==> config.mk <==
export PLATFORM = asap7
export DESIGN_NAME = seg7_display_arb
export DESIGN_NICKNAME = d
export VERILOG_FILES = /design/src/rtl/seg7_pkg.sv /design/src/rtl/seg7_display_arb_rr_pick.sv /design/src/rtl/seg7_display_arb.sv
export SDC_FILE = /design/constraint.sdc
export NUM_CORES = 1
export LEC_CHECK = 0
export BUFFER_PORTS_ARGS = -buffer_cell BUFx4_ASAP7_75t_R
export CORE_MARGIN = 1
export CORE_UTILIZATION = 26
export CORNER = BC
export DETAILED_ROUTE_END_ITERATION = 7
export SLEW_MARGIN = 15
export SYNTH_ARGS = -nofsm -noshare
export SYNTH_HDL_FRONTEND = slang
export SYNTH_SLANG_ARGS = --single-unit
==> constraint.sdc <==
# times in ps, capacitances in fF
create_clock -name clk -period 280 [get_ports clk]
set_clock_uncertainty 10 [all_clocks]
set_input_delay 0 -clock clk [delete_from_list [all_inputs] [get_ports clk]]
set_output_delay 0 -clock clk [all_outputs]
set_load 3 [all_outputs]
==> src/rtl/seg7_pkg.sv <==
// seg7_pkg: shared state encoding, display width and index helper for the display arbiter
package seg7_pkg;
    typedef enum logic [1:0] {IDLE = 2'd0, OWN = 2'd1, LINGER = 2'd2} state_t;
    localparam int BITS_W = 16;
    function automatic logic [2:0] wrap_inc(input logic [2:0] i, input int n);
        return (int'(i) == n - 1) ? 3'd0 : i + 3'd1;
    endfunction
endpackage

==> src/rtl/seg7_display_arb_rr_pick.sv <==
// rr_pick: combinational round-robin picker, first set req at or after rr_ptr (mod N_REQ)
module rr_pick import seg7_pkg::*; #(
    parameter int N_REQ = 4
) (
    input  logic [N_REQ-1:0] req,
    input  logic [2:0]       rr_ptr,
    output logic [2:0]       idx,
    output logic             any
);
    logic [7:0] req_x;
    logic [2:0] j;
    assign req_x = 8'(req);
    assign any = |req;
    // scan farthest offset first so the closest match to rr_ptr overwrites last
    always_comb begin
        idx = '0;
        j = '0;
        for (int k = N_REQ - 1; k >= 0; k--) begin
            j = 3'((int'(rr_ptr) + k) % N_REQ);
            if (req_x[j]) idx = j;
        end
    end
endmodule

==> src/rtl/seg7_display_arb.sv <==
// seg7_display_arb: round-robin owner of the shared 4-digit display with minimum hold and quantum
module seg7_display_arb import seg7_pkg::*; #(
    parameter int N_REQ    = 4,
    parameter int MIN_HOLD = 50_000_000,
    parameter int QUANTUM  = 200_000_000
) (
    input  logic                    clk,
    input  logic                    rst,
    input  logic [N_REQ-1:0]        req,
    input  logic [BITS_W*N_REQ-1:0] data,
    output logic [N_REQ-1:0]        gnt,
    output logic [BITS_W-1:0]       bits_out,
    output logic [2:0]              owner,
    output logic                    busy
);
    localparam int CW = $clog2(QUANTUM + 1);
    localparam logic [CW-1:0] MIN_M1  = CW'(MIN_HOLD - 1);
    localparam logic [CW-1:0] QNT_M1  = CW'(QUANTUM - 1);
    localparam logic [CW-1:0] CNT_MAX = CW'(QUANTUM);

    state_t             state_q, state_d;
    logic [N_REQ-1:0]   gnt_q, gnt_d, win_gnt, own_gnt;
    logic [BITS_W-1:0]  bits_q, bits_d;
    logic [2:0]         owner_q, owner_d, rr_ptr_q, rr_ptr_d, win;
    logic [CW-1:0]      cnt_q, cnt_d, cnt_inc;
    logic [BITS_W-1:0]  dv [8];
    logic [7:0]         req_x;
    logic               any, own_req, others, rel;

    rr_pick #(.N_REQ(N_REQ)) u_pick (
        .req    (req),
        .rr_ptr (rr_ptr_q),
        .idx    (win),
        .any    (any)
    );

    for (genvar g = 0; g < 8; g++) begin : g_dv
        if (g < N_REQ) begin : g_on
            assign dv[g] = data[BITS_W*g +: BITS_W];
        end else begin : g_off
            assign dv[g] = '0;
        end
    end

    assign req_x   = 8'(req);
    assign own_req = req_x[owner_q];
    assign others  = |(req & ~gnt_q);
    assign cnt_inc = (cnt_q == CNT_MAX) ? cnt_q : cnt_q + 1'b1;

    always_comb begin
        win_gnt = '0;
        own_gnt = '0;
        for (int i = 0; i < N_REQ; i++) begin
            win_gnt[i] = (3'(i) == win);
            own_gnt[i] = (3'(i) == owner_q);
        end
    end

    always_comb begin
        state_d  = state_q;
        gnt_d    = gnt_q;
        bits_d   = bits_q;
        owner_d  = owner_q;
        rr_ptr_d = rr_ptr_q;
        cnt_d    = cnt_q;
        rel      = 1'b0;
        case (state_q)
            IDLE: if (any) begin
                owner_d = win;
                gnt_d   = win_gnt;
                cnt_d   = '0;
                state_d = OWN;
            end
            OWN: begin
                bits_d = dv[owner_q];
                cnt_d  = cnt_inc;
                if (!own_req && cnt_q >= MIN_M1) rel = 1'b1;
                else if (!own_req) begin
                    state_d = LINGER;
                    gnt_d   = '0;
                end else if (others && cnt_q >= QNT_M1) rel = 1'b1;
            end
            LINGER: begin
                cnt_d = cnt_inc;
                if (own_req) begin
                    state_d = OWN;
                    gnt_d   = own_gnt;
                end else if (cnt_q >= MIN_M1) rel = 1'b1;
            end
            default: state_d = IDLE;
        endcase
        if (rel) begin
            gnt_d    = '0;
            rr_ptr_d = wrap_inc(owner_q, N_REQ);
            state_d  = IDLE;
        end
    end

    always_ff @(posedge clk or negedge rst) begin
        if (!rst) begin
            state_q  <= IDLE;
            gnt_q    <= '0;
            bits_q   <= '0;
            owner_q  <= '0;
            rr_ptr_q <= '0;
            cnt_q    <= '0;
        end else begin
            state_q  <= state_d;
            gnt_q    <= gnt_d;
            bits_q   <= bits_d;
            owner_q  <= owner_d;
            rr_ptr_q <= rr_ptr_d;
            cnt_q    <= cnt_d;
        end
    end

    assign gnt      = gnt_q;
    assign bits_out = bits_q;
    assign owner    = owner_q;
    assign busy     = (state_q != IDLE);
endmodule

* Yosys cells after proc, flatten, opt, wreduce, memory -nomap -nowiden
Index checks and enable logic that the tools add are counted.
Word-level totals: bits in writable memories 0, ROM bits 0, register bits after elaboration 55, input port bits 70, bits in latches 0, memories kept 0
Cells by class: equality and inequality tests 16, magnitude comparators 8, divide/modulo/power cells 0, add/subtract/negate cells 5, reductions and logical operators 19, multipliers 0, multiplexer cells 39, shifts and indexed selects 0, bitwise operators 6
Operators with widths (count):
- $mux 28 | 2
- $pmux 28 s2 | 1
- $bmux 16 s3 | 1
- $mux 16 | 2
- $add 28x1->28 const B | 1
- $eq 28x28->1 const B | 1
- $ge 28x26->1 const B | 1
- $ge 28x28->1 const B | 1
- $mux 4 | 5
- $lt 3x4->1 const B | 4
- $bmux 1 s3 | 4
- $eq 2x3->1 const A | 4
- $mux 2 | 6
- $mux 3 | 4
- $ne 3x3->1 const B | 4
- $pmux 4 s3 | 1
- $mux 1 | 10
- $reduce_or 2->1 | 4
- $reduce_or 4->1 | 2
- $eq 1x3->1 const A | 2
- $logic_not 3->1 | 2
- $pmux 2 s3 | 1
- $reduce_and 5->1 | 1
- $add 2x1->2 const B | 2
- other kinds (21) | 27

* Depth between registers and ports, before layout
Gate-level depths: netlist (run 1).
depth in word-level cells 13, depth in mapped cells 8, mapped depth without buffers 6

* By module
From an unflattened synthesis (run 1), not the netlist that was laid out.
Unflattened totals: cells, all modules 487, area total of the unflattened synthesis 61.600 um2
By module, submodules not included:
- seg7_display_arb | sequential area each 21.228 um2, instances 1, cells an instance 471, area each 60.215 um2
- rr_pick | sequential area each 0.000 um2, instances 1, cells an instance 16, area each 1.385 um2

* Worst setup path after synthesis (run 1)
Ideal clock, no wire load.
path kind reg2reg, start register cnt_q[1], end register cnt_q[23], buffers on the path 0, data required time 255.0 ps, setup slack 29.1 ps, data arrival time 225.9 ps, period minus slack after synthesis 250.9 ps, cell stages (with the launch flop) 7, cells stage by stage DFFASRHQNx1 -> OR4x1 -> OR3x1 -> OR4x1 -> OR4x1 -> OR4x1 -> AOI21x1
Between the ends: longest elaborated chain between the ends 3, elaborated cells on any way between the ends 6
Ends and longest elaborated chain:
- from (decl) | line seg7_display_arb.sv:25 | logic [CW-1:0] cnt_q, cnt_d, cnt_inc;
- from (signal assigned) | line seg7_display_arb.sv:113 | cnt_q <= cnt_d;
- $add 28x1->28 / $eq 28x28->1 (equally long branches) | line seg7_display_arb.sv:48 | assign cnt_inc = (cnt_q == CNT_MAX) ? cnt_q : cnt_q + 1'b1;
- $mux 28 / $ne 2x2->1 (equally long branches)
- $pmux 28 s2 / $reduce_and 3->1 (equally long branches)
Parallel ways exist; a longest one is shown, timed or not. The select of a mux whose other input is x is not followed. A chain may end at the register's enable or synchronous reset.

* Worst setup path in the final report (run 1)
start register cnt_q[3], end register cnt_q[24]
Same word-level chain as after synthesis.

==> reports/qor_table.md, run 1 <==
| Parameter | Value |
| --- | --- |
| Achievable clock frequency | 3790 MHz |
| CP Max Fanout | 12 |
| Warning count from the yosys run | 1 |
| Max-Slew Margin vs Limit | 33.8% |
| Clock tree from TritonCTS | done |
| Most used flip-flop cell after synthesis | DFFASRHQNx1_ASAP7_75t_R |
| Sequential area share after synthesis | 38.0% |
| First-pass detailed-route iteration total | 4 |
| Number of primary I/O pins | 94 |
| Clock slew at the register clock pins of the worst setup and hold paths | 25 ps |
| Vert. Die Dim | 16.4 µm |
| Final Net Count | 685 |
| Total wirelength of the detailed-routed design | 1.33 mm |
| Per-cell routed wire length | 1.84 µm |
| Slack of the critical path | 16.0 ps |
| Core outline area | 206 µm² |
| Data arrival at the endpoint of the critical path | 287 ps |
| Starting utilization of the core area | 26.2% |
| First-pass GRT wire length | 2.11 mm |
| Required time reported for the critical path endpoint | 303 ps |
| Number of global-route vias before repair | 4,360 |
| Final total negative setup slack | 0 ps |
| Sum of overflow across all layers after global routing | 0 |
| Maximum number of pins on one net before global-route repair | 55 |
| Cell area after technology mapping | 53.9 µm² |
| M3 Routed Length | 628 µm |
| Setup repair after global routing missed its margin | false |
| Peak VDD IR | 4.84 mV |
| DP Worst Slack | 21.9 ps |
| Number of clock sinks | 54 |
| Series of cell instances along the critical path | OR4x1, OR3x1, OR4x1, BUFx3, OR3x1, XNOR2x2, AND2x2 |
| Mean number of vias per cell | 6.40 |
| Sum of routed wire segments on M2 | 529 µm |
| Post-route DRC | 0 |
| Top delay family on crit path | simple AND/OR/NAND/NOR gates |
| Clock buffer depth | 2 |
| Area used by multi-input combinational logic | 29.7 µm² |
| Number of post-CTS setup repair buffers | 0 |
| Area taken by flip-flops and latches | 20.5 µm² |
| Count of buffer and inverter cells on the critical path | 1 |
| Number of rows in the core area | 53 |
| Share of flip-flops with an asynchronous set or reset | 100% |
| Type of origin of the critical path | flip-flop |
| Worst Hold Slack | 0.307 ps |
| Number of inserted diodes | 0 |
| Capturing element type of the critical path | flip-flop |
| Die area | 269 µm² |
| Skew-Pair Late Insertion Delay | 47 ps |
| Maximum level of the CTS H-tree | 2 |
| Flip-flop and latch count after synthesis | 54 |
| Post-synthesis cell count | 425 |
| Netlist cell types | 34 |
| Final GP Congestion | 0.543 |
| Cell area power density | 21,900 nW/µm² |
| Master cell of the clock root buffer | BUFx4_ASAP7_75t_R |
| Area growth syn-to-layout | 34.3% |
| Iteration-0 DRC count of the detailed router | 88 |
| Hold/Removal Path Class | input pin to async pin |
| Detail Route M4 WL | 146 µm |
| Max-Cap Viols | 0 |
| Final max-slew violation count | 0 |
| Worst setup path class | flip-flop to flip-flop |
| Filler Cell Count | 945 |
| Synthesized area divided by synthesized cell count | 0.127 µm² |
| Maximum cell stage delay along the critical path | 55 ps |
| Reg2reg setup slack | 16 ps |
| Final period utilization | 94.3% |
| Worst path slowest cell | DFFASRHQNx1_ASAP7_75t_R |
| Vias | 4,621 |
| Layout cell share with drive strength beyond 1 | 45.0% |
| Final hold violation count | 0 |
| Worst slew pin tran | 212 ps |
| Detailed placer's ending HPWL | 961 µm |
| Antenna Nets Post-Route | 0 |
| Setup violations, final | 0 |
| Clock period minus final worst setup slack | 264 ps |
| Total GRT Usage | 5.98% |
| IO buf count | 92 |
| Run status | finished, final reports clean |
| Total leakage power | 0.0391 µW |
| Clock buffers created by TritonCTS | 5 |
| Width of the die | 16.4 µm |
[flip-flops by register name, indices dropped and copies added, names as in the netlist]
| register | cells |
|---|---|
| state_q | 2 |
| cnt_q | 28 |
| gnt | 4 |
| bits_out | 16 |
| rr_ptr_q | 2 |
| owner | 2 |
[what timing repair did]
item | in CTS | in global routing
endpoints found under the hold margin | 75 | 2
hold buffers | 48 | 1
gates resized for setup | 0 | 0
setup endpoints to repair | 0 | 0
[logic make-up after synthesis]
logic type             after synthesis  share of synthesized area (%)
other                                2                          0.162
buffers and inverters               66                           6.71
AND/OR/NAND/NOR                    179                           29.9
XOR/XNOR                             6                           1.79
AO/OA/AOI/OAI                      118                           23.4
flip-flops                          54                           38.0
[report_power, final]
part           internal, µW  switching (µW)
registers               333            47.7
clock network          51.9             106
logic                   547             498
total                   931             652
[worst paths after layout]
kind / startpoint / depth (start not counted) / end
setup / recovery: cnt_q[3] / 7 / cnt_q[24]
hold reg to reg: cnt_q[8] / 1 / cnt_q[8]
min in group clk: data[8] / 5 / bits_out[8]
max in group asynchronous: rst / 4 / cnt_q[21]
hold / removal: rst / 4 / bits_out[3]
setup reg to reg: cnt_q[3] / 7 / cnt_q[24]
[worst reg2reg max path: stages, from the launching register on]
cell and delay, ps:
DFFASRHQNx1_ASAP7_75t_R 55, OR4x1_ASAP7_75t_R 39, OR3x1_ASAP7_75t_R 31, OR4x1_ASAP7_75t_R 29, BUFx3_ASAP7_75t_R 22, OR3x1_ASAP7_75t_R 27
XNOR2x2_ASAP7_75t_R 23, AND2x2_ASAP7_75t_R 14
[synthesized netlist by cell type (6+ instances only)]
cell	count	share of area (%)
AO21x1_ASAP7_75t_R	61	9.9
DFFASRHQNx1_ASAP7_75t_R	54	38
AND2x2_ASAP7_75t_R	46	7.5
INVx1_ASAP7_75t_R	44	3.6
OR2x2_ASAP7_75t_R	30	4.9
AND3x1_ASAP7_75t_R	27	4.4
NAND2x1_ASAP7_75t_R	26	4.2
OA211x2_ASAP7_75t_R	25	5.4
BUFx2_ASAP7_75t_R	20	2.7
OR3x1_ASAP7_75t_R	19	3.1
OR4x1_ASAP7_75t_R	18	3.4
NOR2x1_ASAP7_75t_R	7	1.1
OAI21x1_ASAP7_75t_R	7	1.5
AOI21x1_ASAP7_75t_R	6	1.3
OA21x2_ASAP7_75t_R	6	1.1
[placed cells by master, fill, tap and decap left out]
cell / synthesis / layout
TIELOx1_ASAP7_75t_R: 1 / 1
AND2x2_ASAP7_75t_R: 46 / 46
INVx5_ASAP7_75t_R: 0 / 2
NAND2x1_ASAP7_75t_R: 26 / 26
OAI22x1_ASAP7_75t_R: 1 / 1
OA21x2_ASAP7_75t_R: 6 / 6
XNOR2x2_ASAP7_75t_R: 3 / 3
OA31x2_ASAP7_75t_R: 1 / 1
XOR2x2_ASAP7_75t_R: 3 / 3
INVx1_ASAP7_75t_R: 44 / 44
AOI221x1_ASAP7_75t_R: 2 / 2
AOI21x1_ASAP7_75t_R: 6 / 6
NOR3x1_ASAP7_75t_R: 1 / 1
AND5x1_ASAP7_75t_R: 1 / 1
TIEHIx1_ASAP7_75t_R: 1 / 54
AO22x1_ASAP7_75t_R: 3 / 3
AO32x1_ASAP7_75t_R: 1 / 1
INVx4_ASAP7_75t_R: 0 / 1
AOI211x1_ASAP7_75t_R: 2 / 2
BUFx2_ASAP7_75t_R: 20 / 49
OR3x1_ASAP7_75t_R: 19 / 19
NOR2x1_ASAP7_75t_R: 7 / 7
AND4x1_ASAP7_75t_R: 2 / 2
BUFx6f_ASAP7_75t_R: 1 / 1
OA211x2_ASAP7_75t_R: 25 / 25
BUFx4_ASAP7_75t_R: 0 / 97
OR5x1_ASAP7_75t_R: 1 / 1
DFFASRHQNx1_ASAP7_75t_R: 54 / 54
BUFx3_ASAP7_75t_R: 1 / 10
AND3x1_ASAP7_75t_R: 27 / 27
OAI21x1_ASAP7_75t_R: 7 / 7
AO31x2_ASAP7_75t_R: 2 / 2
OR4x1_ASAP7_75t_R: 18 / 18
AO21x1_ASAP7_75t_R: 61 / 61
AO221x1_ASAP7_75t_R: 1 / 1
OR2x2_ASAP7_75t_R: 30 / 30
AND2x4_ASAP7_75t_R: 1 / 1
[cell type report]
type                            count  share of cell area (%)
Clock buffer                        5                   0.705
Clock inverter                      3                   0.403
Inverter                           44                    2.66
Multi-Input combinational cell    303                    41.1
Sequential cell                    54                    28.3
Tap cell                          106                    4.27
Tie cell                           55                    3.32
Timing Repair Buffer              152                    19.3
[routing by layer]
layer | global-route usage [%] | vias to the layer above | part of all wire (%)
M1 | - | 1784 | -
M2 | 14.2 | 2561 | 40
M3 | 12.0 | 251 | 47
M4 | 1.82 | 25 | 11
M5 | 1.06 | 0 | 1.9
M6 | 0 | 0 | 0
M7 | 0 | - | 0
[stage by stage]
step | area [µm²] | utilization, % | std cells | power [µW]
after floorplan | 56.2 | - | 478 | 1150
after global placement | 68.0 | 33.1 | 665 | 1370
after detailed placement | 68.0 | 33.1 | 665 | 1380
after CTS | 72.3 | 35.2 | 721 | 1590
after global routing | 72.4 | 35.2 | 722 | 1650
final | 72.4 | 35.2 | 722 | 1580
Note: power is estimated with default switching activity, not from simulation.
==> run 2: changes to the inputs <==
- ABC_AREA: unset -> 1
- HOLD_SLACK_MARGIN: unset -> 6.0
==> reports/qor_table.md, run 2 <==
| Parameter | Value | vs previous |
| --- | --- | --- |
| Max Used Layer | M5 |  |
| Skew-Pair Late Insertion Delay | 46 ps | about the same |
| Timing startpoint of the critical path | owner[1] |  |
| Number of primary I/O pins | 94 | unchanged |
| Required time reported for the critical path endpoint | 303 ps | about the same |
| Width of the die | 18.0 µm | +9.9% |
| Final hold violation count | 0 | unchanged |
| Area of all placed cells without fillers | 90.8 µm² | +25% |
| Warning count from the yosys run | 1 | unchanged |
| Synthesized area divided by synthesized cell count | 0.122 µm² | -3.9% |
| Core utilization of the finished layout | 35.6% | +0.42 points |
| Leading cell types in the layout, fill and taps excluded | 121 x BUFx2_ASAP7_75t_R, 97 x BUFx4_ASAP7_75t_R, 79 x INVx1_ASAP7_75t_R |  |
| Final Net Count | 881 | +29% |
| Depth of the most critical reg-to-reg path | 12 | +5 |
| Terminus of the critical flop-to-flop path | gnt[0] |  |
| Vias | 5,723 | +24% |
| Max-Cap Viols | 0 | unchanged |
| Final GP Congestion | 0.558 | +2.8% |
| Fraction of post-synthesis cell area in the top cell type by area | 30.6% | -7.3 points |
| Mean number of vias per cell | 6.15 | -3.9% |
| Number of global-route vias before repair | 5,356 | +23% |
| Flip-flop and latch count after synthesis | 54 | unchanged |
| Starting utilization of the core area | 26.2% | about the same |
| Sum of overflow across all layers after global routing | 0 | unchanged |
| Netlist cell types | 36 | +5.9% |
| Number of clock sinks | 54 | unchanged |
| Filler Cell Count | 1,215 | +29% |
| Worst flop-to-flop path startpoint | owner[1] |  |
| Clock slew at the register clock pins of the worst setup and hold paths | 23 ps | -2 ps |
| Total wirelength of the detailed-routed design | 1.67 mm | +25% |
| Worst setup path endpoint | gnt[0] |  |
| Worst setup path class | flip-flop to flip-flop |  |
| IO buf count | 92 | unchanged |
| Peak VDD IR | 10.8 mV | +120% |
| First-pass GRT wire length | 2.66 mm | +26% |
| Type of origin of the critical path | flip-flop |  |
| Internal power | 1150 µW | +23% |
| Number of hold-repair buffers added at the cts stage | 119 | +150% |
| Clock buffers created by TritonCTS | 5 | unchanged |
| Sum of routed wire segments on M2 | 686 µm | +30% |
| Clock buffer depth | 2 | unchanged |
| Capturing element type of the critical path | flip-flop |  |
| Post-cts sizing count | 0 | unchanged |
| Antenna Nets Post-Route | 0 | unchanged |
| Leading post-synthesis cells by cell area | DFFASRHQNx1_ASAP7_75t_R 31%, NAND2x1_ASAP7_75t_R 9.0%, NOR2x1_ASAP7_75t_R 9.0%, OAI21x1_ASAP7_75t_R 6.3%, AOI21x1_ASAP7_75t_R 5.9% |  |
| Detailed placer's ending HPWL | 1.18 mm | +23% |
| Run status | finished, final reports clean |  |
| Maximum number of pins on one net before global-route repair | 55 | unchanged |
| Worst slew pin tran | 219 ps | +7.19 ps |
| Total GRT Usage | 6.23% | +0.25 points |
| Number of flip-flops under the largest register name | 28 | unchanged |
| M3 Routed Length | 775 µm | +23% |
| Clock tree from TritonCTS | done |  |
| Post-route DRC | 0 | unchanged |
| Clock power frac | 8.8% | -1.2 points |
| Number of inserted diodes | 0 | unchanged |
| Register name with the most flops | cnt_q |  |
| Most frequent standard cell in the layout excluding fill and tap cells | BUFx2_ASAP7_75t_R |  |
| Data arrival at the endpoint of the critical path | 290 ps | +2 ps |
| Cell area after technology mapping | 66.8 µm² | +24% |
| Layout cell share with drive strength beyond 1 | 40.8% | -4.2 points |
| Number of post-CTS setup repair buffers | 0 | unchanged |
| Detail Route M4 WL | 175 µm | +20% |
| Sequential area share after synthesis | 30.6% | -7.3 points |
| Top post-synthesis cells by count | 79 x INVx1_ASAP7_75t_R, 69 x NAND2x1_ASAP7_75t_R, 69 x NOR2x1_ASAP7_75t_R |  |
| Core outline area | 255 µm² | +24% |
| Number of rows in the core area | 59 | +11% |
| Post-synthesis cell count | 548 | +29% |
| Final total negative setup slack | 0 ps | unchanged |
| Iteration-0 DRC count of the detailed router | 115 | +31% |
| First-pass detailed-route iteration total | 4 | unchanged |
| DP Worst Slack | 24.1 ps | +2.28 ps |
| Top-count cell post-synth | INVx1_ASAP7_75t_R |  |
| Final period utilization | 95.1% | +0.81 points |
| Achievable clock frequency | 3760 MHz | -0.85% |
| Most used flip-flop cell after synthesis | DFFASRHQNx1_ASAP7_75t_R |  |
| Master cell of the clock root buffer | BUFx4_ASAP7_75t_R |  |
| Max-Slew Margin vs Limit | 31.5% | -2.2 points |
| CP Max Fanout | 6 | -6 |
| Setup repair after global routing missed its margin | false |  |
| Sequential Power Share | 19.6% | -4.4 points |
| Net Switching | 870 µW | +33% |
| Switching Fraction | 43.1% | +1.9 points |
| Slack of the critical path | 13.7 ps | -2.25 ps |
| Cell area power density | 22,200 nW/µm² | +1.6% |
| Vert. Die Dim | 18.0 µm | +9.9% |
| Post-synth top area cell | DFFASRHQNx1_ASAP7_75t_R |  |
| Die area | 325 µm² | +21% |
| Per-cell routed wire length | 1.79 µm | -2.8% |
| Maximum level of the CTS H-tree | 2 | unchanged |
| Cell area after placement | 81.1 µm² | +19% |
| Part of the total power dissipated in combinational logic | 71.6% | +5.6 points |
| Clock period minus final worst setup slack | 266 ps | +2.25 ps |
| Share of flip-flops with an asynchronous set or reset | 100% | unchanged |
| Total leakage power | 0.0482 µW | +23% |
| Reg2reg setup slack | 14 ps | -2 ps |
| Setup violations, final | 0 | unchanged |
| Final max-slew violation count | 0 | unchanged |
| Area growth syn-to-layout | 35.9% |  |
| Hold/Removal Path Class | input pin to async pin |  |
-- run 2: cell types whose count changed after synthesis, moves of 14 or more --
cell                 delta
OAI21x1_ASAP7_75t_R    +29
OR4x1_ASAP7_75t_R      -14
OA22x2_ASAP7_75t_R     +16
INVx1_ASAP7_75t_R      +35
OA211x2_ASAP7_75t_R    -16
NAND2x1_ASAP7_75t_R    +43
AO221x1_ASAP7_75t_R    +14
AND2x2_ASAP7_75t_R     -32
AO21x1_ASAP7_75t_R     -37
OR3x1_ASAP7_75t_R      -17
AOI21x1_ASAP7_75t_R    +28
OR2x2_ASAP7_75t_R      -18
NOR2x1_ASAP7_75t_R     +62
-- run 2: cell families (layout without fill, tap and decap cells) --
logic type / count (synthesis) / after routing / share of synthesized area (%)
flops: 54 / 54 / 30.6
other cells: 2 / 55 / 0.131
buf+inv: 112 / 323 / 9.47
compound gates: 159 / 159 / 27.9
xor+xnor: 3 / 3 / 0.720
simple gates: 218 / 218 / 31.2
-- run 2: worst min-delay path by stage --
stage	start	to	slack (ps)	cells after the start
after floorplan	rst	bits_out[0]	-27	0
after global placement	rst	cnt_q[23]	11	1
after detailed placement	rst	cnt_q[23]	11	1
after CTS	req[1]	cnt_q[24]	7	6
after global routing	req[1]	cnt_q[6]	9	5
final	rst	cnt_q[23]	4	4
-- run 2: per-layer routing --
layer,global-route usage (%),vias up
M6,0,0
M7,0,-
M2,15.3,3109
M4,1.69,37
M1,-,2268
M5,1.07,0
M3,12.3,309
-- run 2: layout make-up --
cell class                      instances  area [µm²]  share of cell area, %
Clock buffer                            7       0.816                  0.900
Clock inverter                          1       0.102                  0.112
Inverter                               85        3.85                   4.24
Multi-Input combinational cell        380        39.9                   44.0
Sequential cell                        54        20.5                   22.6
Tap cell                              118        3.44                   3.79
Tie cell                               55        2.41                   2.65
Timing Repair Buffer                  230        19.8                   21.8
-- run 2: power by group through the flow --
stage | clock network (µW) | registers, µW | logic [µW]
after global routing | 189 | 400 | 1510
after floorplan | 0 | 388 | 950
final | 177 | 395 | 1450
after detailed placement | 0 | 403 | 1180
after CTS | 180 | 395 | 1440
after global placement | 0 | 402 | 1180
-- run 2: critical path, stage by stage, from the launching register on --
cell and delay (ps):
DFFASRHQNx1_ASAP7_75t_R 71, NAND2x2_ASAP7_75t_R 24, INVx3_ASAP7_75t_R 8, AOI22x1_ASAP7_75t_R 10
BUFx2_ASAP7_75t_R 15, NAND2x1_ASAP7_75t_R 14, NOR2x1_ASAP7_75t_R 15, OAI21x1_ASAP7_75t_R 21
INVx1_ASAP7_75t_R 12, NOR2x1_ASAP7_75t_R 11, AOI21x1_ASAP7_75t_R 20, NAND2x1_ASAP7_75t_R 11
NAND2x1_ASAP7_75t_R 9
-- run 2: per-stage QoR --
| stage | hold WS (ps) | instances | power (µW) |
|---|---|---|---|
| after floorplan | -26.9 | 601 | 1340 |
| after detailed placement | 10.9 | 802 | 1580 |
| after global placement | 10.9 | 802 | 1580 |
| after CTS | 6.54 | 929 | 2020 |
| final | 4.47 | 930 | 2020 |
| after global routing | 8.94 | 930 | 2100 |
==> run 3: changes to the inputs <==
- PLACE_DENSITY_LB_ADDON: unset -> 0.05
==> reports/qor_table.md, run 3 (synthesis results as in run 2) <==
| Parameter | Value | vs previous |
| --- | --- | --- |
| Run status | finished, final reports clean |  |
| M2 GRT Util | 16.6% | +1.3 points |
| Max-Slew Margin vs Limit | 36.0% | +4.5 points |
| Number of primary I/O pins | 94 | unchanged |
| Slack of the critical path | 15.4 ps | +1.73 ps |
| Part of the total power dissipated in combinational logic | 72.7% | +1.1 points |
| Final GP Congestion | 0.534 | -4.4% |
| Overall power consumption | 2030 µW | +0.47% |
| Master cell of the clock root buffer | BUFx4_ASAP7_75t_R |  |
| Post-cts sizing count | 0 | unchanged |
| Total leakage power | 0.0490 µW | +1.6% |
| Vias | 5,797 | +1.3% |
| Hold/Removal Path Class | input pin to flip-flop |  |
| Final max-slew violation count | 0 | unchanged |
| Area growth syn-to-layout | 37.4% |  |
| Capturing element type of the critical path | flip-flop |  |
| Number of global-route vias before repair | 5,447 | +1.7% |
| Sequential Power Share | 19.0% | -0.6 points |
| Cell area power density | 22,100 nW/µm² | -0.66% |
| Detailed placer's ending HPWL | 1.30 mm | +10% |
| Register name with the most flops | cnt_q |  |
| Type of origin of the critical path | flip-flop |  |
| Clock buffer depth | 2 | unchanged |
| Final hold violation count | 0 | unchanged |
| Antenna Nets Post-Route | 0 | unchanged |
| Mean number of vias per cell | 6.14 | -0.21% |
| Number of clock sinks | 54 | unchanged |
| Required time reported for the critical path endpoint | 313 ps | +10 ps |
| Maximum level of the CTS H-tree | 2 | unchanged |
| Clock slew at the register clock pins of the worst setup and hold paths | 25 ps | +2 ps |
| Number of inserted diodes | 0 | unchanged |
| Max-Cap Viols | 0 | unchanged |
| Internal power | 1140 µW | -1.0% |
| GR Layer Usage M4 | 1.40% | -0.29 points |
| Number of rows in the core area | 59 | unchanged |
| Final total negative setup slack | 0 ps | unchanged |
| DP Cell Count | 806 | +0.50% |
| Post-route DRC | 0 | unchanged |
| Achievable clock frequency | 3780 MHz | +0.66% |
| Starting utilization of the core area | 26.2% | unchanged |
| Peak VDD IR | 6.45 mV | -41% |
| Total wirelength of the detailed-routed design | 1.81 mm | +8.8% |
| Worst slew pin tran | 205 ps | -14.3 ps |
| Core utilization of the finished layout | 36.1% | +0.41 points |
| IO buf count | 92 | unchanged |
| DP Worst Slack | 25.7 ps | +1.53 ps |
| First-pass GRT wire length | 2.81 mm | +6.0% |
| First-pass detailed-route iteration total | 4 | unchanged |
| Iteration-0 DRC count of the detailed router | 104 | -9.6% |
| Die area | 325 µm² | unchanged |
| Layer with the highest usage | M2 |  |
| Clock tree from TritonCTS | done |  |
| Setup violations, final | 0 | unchanged |
| Clock buffers created by TritonCTS | 5 | unchanged |
| Vert. Die Dim | 18.0 µm | unchanged |
| Switching Fraction | 44.0% | +0.85 points |
| Layout cell share with drive strength beyond 1 | 41.8% | +1.0 points |
| Width of the die | 18.0 µm | unchanged |
| Worst setup path class | flip-flop to flip-flop |  |
| Number of flip-flops under the largest register name | 28 | unchanged |
| Sum of overflow across all layers after global routing | 0 | unchanged |
| Net Switching | 891 µW | +2.5% |
| Total GRT Usage | 6.70% | +0.46 points |
| CP Max Fanout | 20 | +14 |
| Clock power frac | 8.3% | -0.5 points |
| Per-cell routed wire length | 1.92 µm | +7.2% |
| Final Net Count | 895 | +1.6% |
| Skew-Pair Late Insertion Delay | 49 ps | +2 ps |
| Clock period minus final worst setup slack | 265 ps | -1.73 ps |
| Most frequent standard cell in the layout excluding fill and tap cells | BUFx2_ASAP7_75t_R |  |
| Maximum number of pins on one net before global-route repair | 55 | unchanged |
| Setup repair after global routing missed its margin | false |  |
| Core outline area | 255 µm² | unchanged |
| Leading cell types in the layout, fill and taps excluded | 129 x BUFx2_ASAP7_75t_R, 97 x BUFx4_ASAP7_75t_R, 79 x INVx1_ASAP7_75t_R |  |
| Final period utilization | 94.5% | -0.62 points |
| Non-filler instance count after layout | 944 | +1.5% |
| Data arrival at the endpoint of the critical path | 298 ps | +8 ps |
| M3 GRT Util | 13.4% | +1.1 points |
## run 3: cell types whose count changed in the layout (fill, tap and decap cells not counted)
cell and change:
BUFx12_ASAP7_75t_R -1, BUFx2_ASAP7_75t_R +8, BUFx3_ASAP7_75t_R +4, BUFx6f_ASAP7_75t_R +1
INVx4_ASAP7_75t_R +1, INVx5_ASAP7_75t_R +1
## run 3: timing repair
| item | in CTS | in global routing |
|---|---|---|
| setup buffers | 0 | 1 |
| hold buffers | 129 | 0 |
| hold endpoints to repair | 75 | 0 |
| setup endpoints to repair | 0 | 3 |
## run 3: critical path: stages, from the launching register on
cell                     delay (ps)
DFFASRHQNx1_ASAP7_75t_R          49
BUFx6f_ASAP7_75t_R               22
INVx1_ASAP7_75t_R                14
BUFx3_ASAP7_75t_R                27
NAND2x1_ASAP7_75t_R              12
OAI22x1_ASAP7_75t_R              13
OA21x2_ASAP7_75t_R               19
BUFx2_ASAP7_75t_R                14
OAI21x1_ASAP7_75t_R              16
NAND2x2_ASAP7_75t_R              25
NOR2x2_ASAP7_75t_R               15
NAND2x1_ASAP7_75t_R              11
AOI21x1_ASAP7_75t_R               8
## run 3: per-layer routing
metal	vias to the layer above	routed length, µm
M1	2297	-
M2	3208	798
M3	258	857
M4	34	125
M5	0	30
M6	0	0
M7	-	0
## run 3: final cells by class
class	count	area, µm²
Clock buffer	5	0.510
Clock inverter	3	0.292
Fill cell	1358	163
Sequential cell	54	20.5
Inverter	85	3.85
Timing Repair Buffer	244	20.9
Tie cell	55	2.41
Tap cell	118	3.44
Multi-Input combinational cell	380	39.9
## run 3: per-stage QoR
| step | area (µm²) | hold WS (ps) |
|---|---|---|
| final | 91.8 | 8.34 |
| after global routing | 91.8 | 9.63 |
| after CTS | 91.7 | 6.55 |
| after detailed placement | 81.5 | 10.4 |
| after global placement | 81.5 | 10.1 |
| after floorplan | 69.1 | -26.9 |
## run 3: worst paths after layout
kind	depth (start not counted)	start	endpoint	slack [ps]
worst max-delay path	12	owner[0]	gnt[3]	15
worst min-delay path	6	req[1]	cnt_q[24]	8
worst max register to register	12	owner[0]	gnt[3]	15
worst min register to register	1	cnt_q[1]	cnt_q[1]	31
max in group asynchronous	4	rst	cnt_q[24]	200
min in group asynchronous	4	rst	bits_out[7]	13
## run 3: power groups by stage
stage | Sequential (µW) | Clock [µW] | Combinational [µW]
2_1_floorplan | 388 | 0 | 950
3_3_place_gp | 394 | 0 | 1210
3_5_place_dp | 394 | 0 | 1210
4_1_cts | 386 | 176 | 1480
5_1_grt | 390 | 183 | 1540
6_report | 386 | 168 | 1470
